`src/rtl/demux2_pkg.sv`:
```
// demux2_pkg: shared slot encoding, width defaults and counter limits for demux2_slot_router.
package demux2_pkg;
    typedef enum logic {EMPTY = 1'b0, FULL = 1'b1} slot_state_e;
    localparam int SIZE_DEF = 6;
    localparam int COUNT_W = 16;
    localparam logic [COUNT_W-1:0] COUNT_MAX = 16'hFFFF;
    function automatic logic [COUNT_W-1:0] sat_inc(input logic [COUNT_W-1:0] c);
        return (c == COUNT_MAX) ? c : c + 1'b1;
    endfunction
endpackage

```
`src/rtl/demux2_slot.sv`:
```
// demux2_slot: single-entry holding slot with EMPTY/FULL FSM and same-cycle drain+reload.
// Optional saturating drain counter when DEMUX2_COUNT_EN is defined.
module demux2_slot
    import demux2_pkg::*;
#(
    parameter int SIZE = SIZE_DEF
) (
    input  logic            Clock,
    input  logic            Reset,
    input  logic            load_i,
    input  logic [SIZE-1:0] data_i,
    input  logic            ready_i,
    output logic            accept_o,
    output logic            valid_o,
    output logic [SIZE-1:0] data_o
`ifdef DEMUX2_COUNT_EN
    ,
    output logic [COUNT_W-1:0] count_o
`endif
);
    slot_state_e     state_q, state_d;
    logic [SIZE-1:0] data_q, data_d;
    logic            drain;

    always_ff @(posedge Clock) begin
        if (Reset) begin
            state_q <= EMPTY;
            data_q  <= '0;
        end else begin
            state_q <= state_d;
            data_q  <= data_d;
        end
    end

    // a reload in the drain cycle keeps the slot FULL with no bubble
    always_comb begin
        state_d = load_i ? FULL : (drain ? EMPTY : state_q);
        data_d  = load_i ? data_i : data_q;
    end

    always_comb begin
        valid_o  = (state_q == FULL);
        drain    = valid_o && ready_i;
        accept_o = !valid_o || ready_i;
        data_o   = data_q;
    end

`ifdef DEMUX2_COUNT_EN
    logic [COUNT_W-1:0] count_q, count_d;

    always_ff @(posedge Clock) begin
        if (Reset) count_q <= '0;
        else       count_q <= count_d;
    end

    always_comb count_d = drain ? sat_inc(count_q) : count_q;

    assign count_o = count_q;
`endif
endmodule

```
`src/rtl/demux2_slot_router.sv`:
```
// demux2_slot_router: routes a valid/ready stream into slot A or B by wSelect.
// Per-slot drain counters are added when DEMUX2_COUNT_EN is defined.
module demux2_slot_router
    import demux2_pkg::*;
#(
    parameter int SIZE = SIZE_DEF
) (
    input  logic            Clock,
    input  logic            Reset,
    input  logic            wValid,
    input  logic            wSelect,
    input  logic [SIZE-1:0] wData,
    output logic            wReadyIn,
    output logic            rValidA,
    output logic [SIZE-1:0] rDataA,
    input  logic            wReadyA,
    output logic            rValidB,
    output logic [SIZE-1:0] rDataB,
    input  logic            wReadyB
`ifdef DEMUX2_COUNT_EN
    ,
    output logic [COUNT_W-1:0] rCountA,
    output logic [COUNT_W-1:0] rCountB
`endif
);
    logic accept_a, accept_b, load_a, load_b;

    // only the selected slot gates acceptance; held low during reset
    always_comb begin
        wReadyIn = !Reset && (wSelect ? accept_b : accept_a);
        load_a   = wValid && wReadyIn && !wSelect;
        load_b   = wValid && wReadyIn && wSelect;
    end

    demux2_slot #(.SIZE(SIZE)) u_slot_a (
        .Clock   (Clock),
        .Reset   (Reset),
        .load_i  (load_a),
        .data_i  (wData),
        .ready_i (wReadyA),
        .accept_o(accept_a),
        .valid_o (rValidA),
        .data_o  (rDataA)
`ifdef DEMUX2_COUNT_EN
        ,
        .count_o (rCountA)
`endif
    );

    demux2_slot #(.SIZE(SIZE)) u_slot_b (
        .Clock   (Clock),
        .Reset   (Reset),
        .load_i  (load_b),
        .data_i  (wData),
        .ready_i (wReadyB),
        .accept_o(accept_b),
        .valid_o (rValidB),
        .data_o  (rDataB)
`ifdef DEMUX2_COUNT_EN
        ,
        .count_o (rCountB)
`endif
    );
endmodule

```
`config.mk`:
```
export PLATFORM = asap7
export DESIGN_NAME = demux2_slot_router
export DESIGN_NICKNAME = d
export VERILOG_FILES = /design/src/rtl/demux2_pkg.sv /design/src/rtl/demux2_slot.sv /design/src/rtl/demux2_slot_router.sv
export SDC_FILE = /design/constraint.sdc
export NUM_CORES = 1
export LEC_CHECK = 0
export ABC_AREA = 1
export BUFFER_PORTS_ARGS = -buffer_cell BUFx2_ASAP7_75t_R
export CAP_MARGIN = 10
export CORE_MARGIN = 1
export CORE_UTILIZATION = 40
export CORNER = BC
export CTS_CLUSTER_SIZE = 20
export DETAILED_ROUTE_END_ITERATION = 7
export PLACE_DENSITY = 0.77
export SLEW_MARGIN = 20
export SYNTH_ARGS = -nofsm -noshare
export SYNTH_HDL_FRONTEND = slang
export SYNTH_HIERARCHICAL = 1
export SYNTH_MINIMUM_KEEP_SIZE = 0
export SYNTH_SLANG_ARGS = --single-unit
```
`constraint.sdc`:
```
# times in ps, capacitances in fF
create_clock -name Clock -period 305 [get_ports Clock]
set_clock_uncertainty 10 [all_clocks]
set_input_delay 61 -clock Clock [delete_from_list [all_inputs] [get_ports Clock]]
set_output_delay 61 -clock Clock [all_outputs]
set_load 2 [all_outputs]
```
Yosys cells after proc, flatten, opt, wreduce, memory -nomap -nowiden
Cells that the tools add are included.
{"block": "totals", "regBits": 14, "latchBits": 0, "out_inout_bits": 15, "word_cells": 23, "romBits": 0, "mem_count": 0, "ramBits": 0}
{"block": "op_classes", "mul": 0, "n_eq_ne": 0, "reduce_logical": 14, "shifts": 0, "n_div": 0, "bitwise_logic": 0, "order_cmp": 0, "addsub": 0, "mux": 5}
{"operator": "$logic_and A1 B1 Y1", "n": 6}
{"operator": "$mux W1", "n": 5}
{"operator": "$logic_not A1 Y1", "n": 4}
{"operator": "$reduce_bool A2 Y1", "n": 2}
{"operator": "$logic_or A1 B1 Y1", "n": 2}

Depth between registers and ports, before layout
Gate-level depths: netlist (run 1).
{"block": "depth", "word_depth": 7, "ltp_mapped": 10, "mapped_depth_nobuf": 9}

By module
The synthesis (run 1) kept the hierarchy.
{"mod": "demux2_slot", "instances": 2, "area_each_um2": 5.628, "cells_per_inst": 38}
{"mod": "demux2_slot_router", "instances": 1, "area_each_um2": 0.846, "cells_per_inst": 8}

Worst setup path before layout (run 1)
No wires, ideal clock.
{"block": "synth_timing", "path_type": "input -> register", "start": "input wReadyA", "end": "register u_slot_b.data_q[0], in the netlist u_slot_b/data_o[0]", "required_ps": 279.6, "path_slack_ps": 112.2, "cell_stages": 9, "setup_ps": 15.4, "t_arrival_ps": 167.5, "n_path_buf": 1, "path_cell_list": "INVx1 > NAND2x2 > OR2x2 > NAND3x2 > NOR2x1 > BUFx12f > INVx11 > NOR2x2 > NOR2x2"}
{"block": "synth_via", "elab_chain_cells": 5}
{"element": "start: declaration", "line_no": "demux2_slot_router.sv:16", "rtl": "input logic wReadyA,"}
{"element": "$logic_or A1 B1 Y1", "line_no": "demux2_slot.sv:44", "rtl": "accept_o = !valid_o || ready_i;"}
{"element": "via accept_a", "line_no": "demux2_slot_router.sv:26", "rtl": "logic accept_a, accept_b, load_a, load_b;"}
{"element": "$mux W1", "line_no": "demux2_slot_router.sv:30", "rtl": "wReadyIn = !Reset && (wSelect ? accept_b : accept_a);"}
{"element": "$logic_and A1 B1 Y1", "line_no": "demux2_slot_router.sv:30"}
{"element": "$logic_and A1 B1 Y1 (2 in a row)", "line_no": "demux2_slot_router.sv:32", "rtl": "load_b = wValid && wReadyIn && wSelect;"}
{"element": "via load_b", "line_no": "demux2_slot_router.sv:26"}
{"element": "end signal: assignment", "line_no": "demux2_slot.sv:31", "rtl": "data_q <= data_d;"}
{"element": "end: declaration", "line_no": "demux2_slot.sv:22", "rtl": "logic [SIZE-1:0] data_q, data_d;"}
The timed path passes the listed nets, and every way through them passes these cells.
A chain may end at the register's enable or synchronous reset.

Worst setup path in the final report (run 1)
{"block": "layout_timing", "start": "register u_slot_b.state_q, in the netlist u_slot_b/valid_o", "end": "output wReadyIn"}
{"block": "layout_via", "elab_chain_cells": 4}
{"element": "start: declaration", "line_no": "demux2_slot.sv:21", "rtl": "slot_state_e state_q, state_d;"}
{"element": "start signal: assignment", "line_no": "demux2_slot.sv:30", "rtl": "state_q <= state_d;"}
{"element": "$logic_not A1 Y1", "line_no": "demux2_slot.sv:44"}
{"element": "$logic_or A1 B1 Y1", "line_no": "demux2_slot.sv:44"}
{"element": "via accept_b", "line_no": "demux2_slot_router.sv:26"}
{"element": "$mux W1", "line_no": "demux2_slot_router.sv:30"}
{"element": "$logic_and A1 B1 Y1", "line_no": "demux2_slot_router.sv:30"}
{"element": "end: declaration", "line_no": "demux2_slot_router.sv:13", "rtl": "output logic wReadyIn,"}
The timed path passes the listed nets, and every way through them passes these cells.

==> results of run 1 <==
==> how the worst min path moves through the flow <==
stage                                         start                              end  cells after the start
detailed placement  u_slot_b/data_o[1]$_SDFFE_PP0P_  u_slot_b/data_o[1]$_SDFFE_PP0P_                      3
global route                                  Reset    u_slot_b/valid_o$_SDFFE_PP0P_                      2
global placement    u_slot_b/data_o[4]$_SDFFE_PP0P_  u_slot_b/data_o[4]$_SDFFE_PP0P_                      3
finish                                        Reset    u_slot_b/valid_o$_SDFFE_PP0P_                      2
CTS                                           Reset    u_slot_b/valid_o$_SDFFE_PP0P_                      2
floorplan             u_slot_a/valid_o$_SDFFE_PP0P_    u_slot_a/valid_o$_SDFFE_PP0P_                      3
==> synthesized netlist by cell type <==
cell,number,area share [%]
AND2x2,1,0.72
AOI21x1,3,2.9
BUFx12f,2,4.3
DFFHQNx1,14,34
INVx1,16,5.8
INVx11,2,3.1
INVx2,4,1.9
NAND2x2,2,2.4
NAND3x2,1,2.4
NOR2x1,2,1.4
NOR2x2,24,29
OAI21x1,12,12
OR2x2,1,0.72
==> power groups by stage <==
stage	combinational [uW]	sequential [uW]	clock (uW)
finish	35.1	74.7	34.9
global route	36.7	74.7	37.3
CTS	35.5	74.7	35.4
detailed placement	35.5	77.2	0
global placement	35.2	77.1	0
floorplan	25.3	77.1	0
==> registers in the layout, summed over array words and instances (netlist names) <==
| register | flops |
|---|---|
| u_slot_b/data_o | 6 |
| u_slot_b/valid_o | 1 |
| u_slot_a/data_o | 6 |
| u_slot_a/valid_o | 1 |
==> stage by stage <==
step / hold WS (ps) / setup WS [ps]
2_1_floorplan: 39.7 / 112
3_3_place_gp: 36.9 / 70.9
3_5_place_dp: 37.4 / 68.6
4_1_cts: 31.4 / 87.5
5_1_grt: 31.2 / 82.8
6_report: 31.4 / 88.5
==> area by class of cell <==
type                            count  share of cell area [%]
Clock buffer                        3                    1.47
Timing Repair Buffer               26                    12.8
Sequential cell                    14                    27.5
Inverter                           22                    8.83
Multi-Input combinational cell     46                    41.6
Tap cell                           40                    7.85
==> layer usage <==
metal  GRT usage [%]  share of wire (%)  wire length (um)
M2              7.68                 34                60
M3              8.20                 47                83
M4              2.90                 11                20
M5              2.22                6.3                11
M6                 0                  0                 0
M7                 0                  0                 0
==> kinds of logic (layout without fill, tap and decap cells) <==
kind of cell	count (synthesis)	in the layout	share of synthesized area, %
DFF	14	14	33.7
buffers and inverters	24	51	15.2
AOI/OAI and AO/OA	15	15	14.5
and+or+nand+nor	31	31	36.6
==> run metrics, run 1 <==
FP Rows=20; CTS root buffer=BUFx2; ant diodes=0; Area Growth Syn to Fin=22.8%; first drt pass iteration count=2; hpwl dp=161 um; total grt overflow=0; Clock transition at path regs=18 ps; critical path class=flop to output pin; post-route minimum period=216 ps; first-pass GRT wire length=304 um; Int Pwr=99.5 uW; setup_tns=0 ps; maximum VDD drop=3710 uV; core area=29.5 sq um; CP max stage delay=40 ps; Worst setup EP type=output pin; most common cell after layout, fill and taps aside=BUFx2; worst-case clock buffer depth=2; sequential element share of the synthesized area=33.7%; Post-Place Cell Area=14.6 sq um; Syn Inst Count=84; critical path depth=6; CP top delay family=flip-flops; CTS Sinks=14; slowest CP cell=DFFHQNx1; gr usage total=4.26%; WP data required=234 ps; vias in the first global route=743; R2R Path Start=u_slot_a/valid_o$_SDFFE_PP0P_; H-tree depth=1; I/O Buffers=26; # placed instances=148; P_leak=0.00873 uW; Vias/cell=4.55; CTS resizes=0; distinct cell type count after synthesis=13; YS warnings=34; FILL cells=165; fmax=4620 MHz; clock power share=24.1%; Layout Utilization=50.4%; Iter 0 DRT Violations=22; WL/cell=1.16 um; drt drc=0; final slew viol count=0; unrepaired setup endpoints after global routing=false; R2R Path End=u_slot_b/data_o[2]$_SDFFE_PP0P_; Mapped Area=12.1 sq um; endpoints failing setup=0; Worst R2R Path Depth=8; crit path to=wReadyIn; final std cells w/o fill=151; startpoint types=flop; Worst Setup SP=u_slot_b/valid_o$_SDFFE_PP0P_; sequential power share=51.6%; Cell Chain, Critical Path=INVx2, NAND2x2, INVx1, AOI21x1, AND2x2, BUFx2; total number of vias=687; die height=7.50 um; Post-CTS Hold Buffers=0; Sw Share=31.2%; most frequent cells in the layout=29 x BUFx2, 24 x NOR2x2, 16 x INVx1; worst-margin pin slew=97.7 ps; CTS tree=built; worst-path maximum fanout=2; I/O pins=27; syn nets=96; count of final hold-check violations=0; min-delay worst type=input pin to flop; die width=7.50 um; max cap viols=0; post-route ant nets=0; multi-input logic area=6.18 sq um; total die area=56.3 sq um; period utilization=71.0%; status=finished clean; Pwr Density=9740 mW/mm^2; Critical Path AT=145 ps; clock insertion delay at the later pin of the skew report=30 ps; register area=4.08 sq um; Synth Register Bits=14; TritonCTS buffer count=3; Post-Syn Area per Cell=0.144 sq um; Final nets=125; share of layout cells above drive strength 1=57.7%; combinational share of power=24.3%; slack of the worst reg-to-reg path=107 ps; largest net degree at the start of global routing=8; Design Area, Final=14.9 sq um; Final Power=145 uW; Post-CTS Setup Bufs=0; Total Wirelength=175 um; worst path buffer plus inverter count=3; Initial Utilization=41.1%; routability congestion estimate=0.485; Psw=45.1 uW; headroom to the max-slew limit=69.5%
No activity file was read; power rests on OpenSTA's default activity.
==> inputs of run 2 (changes only) <==
--- a/config.mk
+++ b/config.mk
@@ -13,7 +13,7 @@
 export CORNER = BC
 export CTS_CLUSTER_SIZE = 20
 export DETAILED_ROUTE_END_ITERATION = 7
-export PLACE_DENSITY = 0.77
+export PLACE_DENSITY = 0.79
 export SLEW_MARGIN = 20
 export SYNTH_ARGS = -nofsm -noshare
 export SYNTH_HDL_FRONTEND = slang
==> constraint.sdc (replaced) <==
# times in ps, capacitances in fF
create_clock -name Clock -period 187 [get_ports Clock]
set_clock_uncertainty 10 [all_clocks]
set_input_delay 37.4 -clock Clock [delete_from_list [all_inputs] [get_ports Clock]]
set_output_delay 37.4 -clock Clock [all_outputs]
set_load 2 [all_outputs]
==> run 2 against run 1 <==
  * Flip-flop and latch count stayed put
  * Sequential share of layout area decreased by 1.5 points
  * Final cell count rose by 5.3%
  * Clock power increased by 60%
  * Critical path depth decreased by 1
  * Setup slack worse by 87 ps
  * Critical endpoint unchanged
==> run metrics, run 2 (synthesis results as in run 1) <==
hold depth=3 (was 2); unrepaired setup endpoints after global routing=true (was false); combinational share of power=25.7% (was 24.3%); R2R Path End=u_slot_a/data_o[5]$_SDFFE_PP0P_ (was u_slot_b/data_o[2]$_SDFFE_PP0P_); setup ws final=1.94 ps (was 88.5 ps); largest net degree at the start of global routing=8 (unchanged); WP data required=140 ps (was 234 ps); Area Growth Syn to Fin=29.8% (was 22.8%); Psw=73.7 uW (was 45.1 uW); P_leak=0.00971 uW (was 0.00873 uW); CTS root buffer=BUFx2 (unchanged); worst-path maximum fanout=2 (unchanged); Pwr Density=15200 mW/mm^2 (was 9740 mW/mm^2); Clock transition at path regs=18 ps (about the same); first-pass GRT wire length=326 um (was 304 um); critical path class=flop to output pin (unchanged); total number of vias=715 (was 687); I/O Buffers=26 (unchanged); status=finished clean (unchanged); Sw Share=30.8% (was 31.2%); worst path buffer plus inverter count=2 (was 3); slowest CP cell=DFFHQNx1 (unchanged); total die area=56.3 sq um (unchanged); min-delay src=wData[5] (was Reset); slack of the worst reg-to-reg path=7 ps (was 107 ps); CP max stage delay=41 ps (was 40 ps); drt drc=0 (unchanged); die width=7.50 um (unchanged); WL/cell=1.12 um (was 1.16 um); ant diodes=0 (unchanged); gr usage total=4.50% (was 4.26%); Vias/cell=4.50 (was 4.55); core area=29.5 sq um (unchanged); Post-Place Cell Area=15.1 sq um (was 14.6 sq um); count of final hold-check violations=0 (unchanged); startpoint types=flop (unchanged); Design Area, Final=15.7 sq um (was 14.9 sq um); Critical Path AT=138 ps (was 145 ps); hold path endpoint=u_slot_a/data_o[5]$_SDFFE_PP0P_ (was u_slot_b/valid_o$_SDFFE_PP0P_); worst-margin pin slew=30.6 ps (was 97.7 ps); total grt overflow=0 (unchanged); Worst R2R Path Depth=11 (was 8); setup_tns=0 ps (unchanged); sequential power share=50.9% (was 51.6%); maximum VDD drop=6780 uV (was 3710 uV); post-route minimum period=185 ps; Layout Utilization=53.3% (was 50.4%); headroom to the max-slew limit=90.4% (was 69.5%); die height=7.50 um (unchanged); I/O pins=27 (unchanged); Initial Utilization=41.1% (unchanged); FP Rows=20 (unchanged); Final Power=239 uW (was 145 uW); hpwl dp=162 um (was 161 um); clock power share=23.4% (was 24.1%); final slew viol count=0 (unchanged); CP top delay family=simple AND/OR/NAND/NOR gates (was flip-flops); share of layout cells above drive strength 1=61.3% (was 57.7%); Int Pwr=166 uW (was 99.5 uW); CTS Sinks=14 (unchanged); R2R Path Start=u_slot_b/valid_o$_SDFFE_PP0P_ (was u_slot_a/valid_o$_SDFFE_PP0P_); Total Wirelength=178 um (was 175 um); Worst setup EP type=output pin (unchanged); Final nets=133 (was 125); TritonCTS buffer count=3 (unchanged); most common cell after layout, fill and taps aside=BUFx2 (unchanged); first drt pass iteration count=2 (unchanged); Placement Setup Slack=-0.725 ps (was 68.6 ps); Cell Chain, Critical Path=INVx2, NAND2x2, OR2x2, AND2x2, BUFx3 (was INVx2, NAND2x2, INVx1, AOI21x1, AND2x2, BUFx2); fmax=5400 MHz; endpoints failing setup=0 (unchanged); most frequent cells in the layout=28 x BUFx2, 24 x NOR2x2, 15 x INVx1 (was 29 x BUFx2, 24 x NOR2x2, 16 x INVx1); CTS tree=built (unchanged); max cap viols=0 (unchanged); Iter 0 DRT Violations=13 (was 22); post-route ant nets=0 (unchanged); vias in the first global route=764 (was 743); H-tree depth=1 (unchanged); period utilization=99.0%; routability congestion estimate=0.481 (was 0.485); clock insertion delay at the later pin of the skew report=31 ps (was 30 ps); worst-case clock buffer depth=2 (unchanged); min-delay worst type=input pin to flop (unchanged)
==> run 2: cell types whose count changed in the layout (fill, tap and decap cells not counted) <==
cell / before / now
BUFx3: 0 / 7
INVx2: 4 / 5
INVx1: 16 / 15
BUFx2: 29 / 28
BUFx6f: 0 / 2
==> run 2: power groups by stage <==
stage	Clock, uW	Sequential (uW)	Combinational, uW
after floorplan	0	126	41.3
after global placement	0	126	59.3
after CTS	56.5	122	60.7
after global routing	60.8	122	64.3
final	56.0	122	61.4
after detailed placement	0	126	60.0
==> run 2: tightest hold or removal path, delay by kind of cell <==
| family | cells | cell delay, ps |
|---|---|---|
| AND/OR/NAND/NOR | 2 | 16 |
| buffers and inverters | 1 | 14 |
==> run 2: layout make-up <==
class | instances | area, sq um
repair buffers | 34 | 2.73
flip-flops and latches | 14 | 4.08
inverters | 22 | 1.33
clock buffers | 3 | 0.219
fillers | 159 | 13.7
well taps | 40 | 1.17
multi-input cells | 46 | 6.18
==> run 2: layer usage <==
metal	vias up	wire length, um	part of all wire (%)	global-route usage, %
M4	12	17	9.6	2.97
M6	0	0	0	0
M2	355	63	35	8.80
M3	35	90	51	8.80
M5	0	6	3.4	1.48
M7	-	0	0	0
M1	313	-	-	-
==> run 2: through the flow <==
stage / std cells / hold slack [ps]
after floorplan: 84 / 22.1
after detailed placement: 152 / 37.8
after global placement: 152 / 37.0
final: 159 / 14.4
after global routing: 159 / 12.6
after CTS: 156 / 14.3
==> run 2: worst max-delay path by stage <==
stage / startpoint / end / slack, ps / cells after the start
global route: u_slot_a/valid_o$_SDFFE_PP0P_ / wReadyIn / -3 / 5
detailed placement: wReadyB / u_slot_a/data_o[4]$_SDFFE_PP0P_ / -0.7 / 11
CTS: u_slot_b/valid_o$_SDFFE_PP0P_ / wReadyIn / 0.3 / 6
global placement: wReadyA / u_slot_a/data_o[1]$_SDFFE_PP0P_ / 2 / 10
finish: u_slot_a/valid_o$_SDFFE_PP0P_ / wReadyIn / 2 / 5
floorplan: u_slot_a/valid_o$_SDFFE_PP0P_ / u_slot_b/data_o[0]$_SDFFE_PP0P_ / 17 / 9
==> run 2: repair_timing <==
action,CTS,global route
hold buffers,0,0
setup buffers,1,3
cloned,0,0
pin swaps,1,4
endpoints found under the setup margin,1,13
endpoints found under the hold margin,0,0
resized for setup,0,2
==> inputs of run 3 (changes only) <==
--- a/constraint.sdc
+++ b/constraint.sdc
@@ -3,4 +3,4 @@
 set_clock_uncertainty 10 [all_clocks]
 set_input_delay 37.4 -clock Clock [delete_from_list [all_inputs] [get_ports Clock]]
 set_output_delay 37.4 -clock Clock [all_outputs]
-set_load 2 [all_outputs]
+set_load 1 [all_outputs]
==> run 3 against run 2 <==
  * Final cell count fell by 1.3%
  * Worst hold slack better by 0.099 ps
  * Wire length down 0.56%
  * Via count shrank 2.4%
  * Core utilization decreased by 0.59 points
  * Die area unchanged
  * Sequential power barely moved
  * Sequential share of layout area up 0.29 points
  * Clock-buffer cell count unchanged
  * Flip-flop and latch count unchanged
  * Total power down 1.4%
  * Critical path type unchanged
  * Largest cell class unchanged
  * Largest power group unchanged
==> run metrics, run 3 (synthesis results as in run 1) <==
WP data required=140 ps (about the same); unrepaired setup endpoints after global routing=true (unchanged); core area=29.5 sq um (unchanged); endpoints failing setup=0 (unchanged); startpoint types=flop (unchanged); hold depth=3 (unchanged); Final Power=236 uW (was 239 uW); Initial Utilization=41.1% (unchanged); Pwr Density=15200 mW/mm^2 (about the same); critical path depth=5 (unchanged); final std cells w/o fill=157 (was 159); hpwl dp=162 um (unchanged); worst-margin pin slew=30.7 ps (was 30.6 ps); Critical Path AT=137 ps (was 138 ps); routability congestion estimate=0.481 (unchanged); drt drc=0 (unchanged); R2R Path End=u_slot_a/data_o[0]$_SDFFE_PP0P_ (was u_slot_a/data_o[5]$_SDFFE_PP0P_); most common cell after layout, fill and taps aside=BUFx2 (unchanged); clock insertion delay at the later pin of the skew report=30 ps (was 31 ps); status=finished clean (unchanged); CP top delay family=simple AND/OR/NAND/NOR gates (unchanged); vias in the first global route=764 (unchanged); headroom to the max-slew limit=90.4% (about the same); M4 wire len=17 um (unchanged); total grt overflow=0 (unchanged); slack of the worst reg-to-reg path=8 ps (was 7 ps); wire length on M2=63 um (unchanged); Cell Chain, Critical Path=INVx2, NAND2x2, OR2x2, AND2x2, BUFx3 (unchanged); CTS root buffer=BUFx2 (unchanged); Worst R2R Path Depth=11 (unchanged); Area Growth Syn to Fin=28.3% (was 29.8%); worst-case clock buffer depth=2 (unchanged); die width=7.50 um (unchanged); first-pass GRT wire length=326 um (unchanged); Vias/cell=4.45 (was 4.50); Iter 0 DRT Violations=17 (was 13); period utilization=98.6% (was 99.0%); WL/cell=1.13 um (was 1.12 um); most frequent cells in the layout=28 x BUFx2, 24 x NOR2x2, 15 x INVx1 (unchanged); WL M3=89 um (was 90 um); Total Wirelength=177 um (was 178 um); slowest CP cell=DFFHQNx1 (unchanged); FP Rows=20 (unchanged); maximum VDD drop=6720 uV (was 6780 uV); CP max stage delay=40 ps (was 41 ps); post-route ant nets=0 (unchanged); Post-CTS Hold Buffers=0 (unchanged); I/O Buffers=26 (unchanged); gr usage total=4.50% (unchanged); worst-path maximum fanout=2 (unchanged); final slew viol count=0 (unchanged); R2R Path Start=u_slot_b/valid_o$_SDFFE_PP0P_ (unchanged); critical path class=flop to output pin (unchanged); min-delay src=wData[5] (unchanged); Worst setup EP type=output pin (unchanged); count of final hold-check violations=0 (unchanged); worst path buffer plus inverter count=2 (unchanged); TritonCTS buffer count=3 (unchanged); I/O pins=27 (unchanged); CTS tree=built (unchanged); die height=7.50 um (unchanged); max cap viols=0 (unchanged); # placed instances=152 (unchanged); P_leak=0.00954 uW (was 0.00971 uW); Final nets=131 (was 133); CTS Sinks=14 (unchanged); Clock transition at path regs=18 ps (about the same); H-tree depth=1 (unchanged); post-route minimum period=184 ps (was 185 ps); first drt pass iteration count=2 (unchanged); total die area=56.3 sq um (unchanged); share of layout cells above drive strength 1=60.7% (was 61.3%); min-delay worst type=input pin to flop (unchanged); ant diodes=0 (unchanged); total number of vias=698 (was 715); hold path endpoint=u_slot_a/data_o[5]$_SDFFE_PP0P_ (unchanged); largest net degree at the start of global routing=8 (unchanged); Layout Utilization=52.7% (was 53.3%); fmax=5420 MHz (was 5400 MHz)
==> run 3: cell types whose count changed in the layout (fill, tap and decap cells not counted) <==
cell and change:
BUFx3 -2
==> run 3: area by class of cell <==
type | instances | area [sq um]
clock buffers | 3 | 0.219
inverters | 22 | 1.33
repair buffers | 32 | 2.55
well taps | 40 | 1.17
fillers | 158 | 13.9
multi-input cells | 46 | 6.18
flip-flops and latches | 14 | 4.08
==> run 3: per-stage QoR <==
step | setup TNS, ps | setup WS (ps) | hold slack [ps] | instance area [sq um]
floorplan | 0 | 17.8 | 22.1 | 12.1
global placement | 0 | 2.46 | 37.0 | 15.1
detailed placement | -0.725 | -0.725 | 37.8 | 15.1
CTS | 0 | 1.91 | 14.3 | 15.4
global route | -2.00 | -2.00 | 12.6 | 15.5
finish | 0 | 2.59 | 14.5 | 15.5
==> run 3: power breakdown <==
group	leakage, uW	switching, uW	internal (uW)
Sequential	0.00229	1.74	120
Clock	0.000130	34.0	21.8
Combinational	0.00713	35.3	22.9
Total	0.00954	71.0	165
==> run 3: what timing repair did <==
item | in CTS | in global routing
gates cloned | 0 | 0
setup buffers | 1 | 1
pin swaps | 1 | 7
endpoints found under the setup margin | 1 | 13
gates resized for setup | 0 | 2
==> run 3: worst min-delay path: cells and delay by family <==
family	cells	cell delay [ps]
buffers and inverters	1	14
AND/OR/NAND/NOR	2	16
==> run 3: routing by layer <==
layer / share of wire (%) / GRT usage [%]
M2: 36 / 8.80
M6: 0 / 0
M5: 3.4 / 1.48
M3: 50 / 8.80
M7: 0 / 0
M4: 9.6 / 2.97
==> run 3: how the worst max path moves through the flow <==
stage	slack [ps]	startpoint	to
final	3	u_slot_a/valid_o$_SDFFE_PP0P_	wReadyIn
after global placement	2	wReadyA	u_slot_a/data_o[1]$_SDFFE_PP0P_
after detailed placement	-0.7	wReadyB	u_slot_a/data_o[4]$_SDFFE_PP0P_
after global routing	-2	u_slot_a/valid_o$_SDFFE_PP0P_	wReadyIn
after CTS	2	u_slot_b/valid_o$_SDFFE_PP0P_	wReadyIn
after floorplan	18	wReadyA	u_slot_b/data_o[0]$_SDFFE_PP0P_
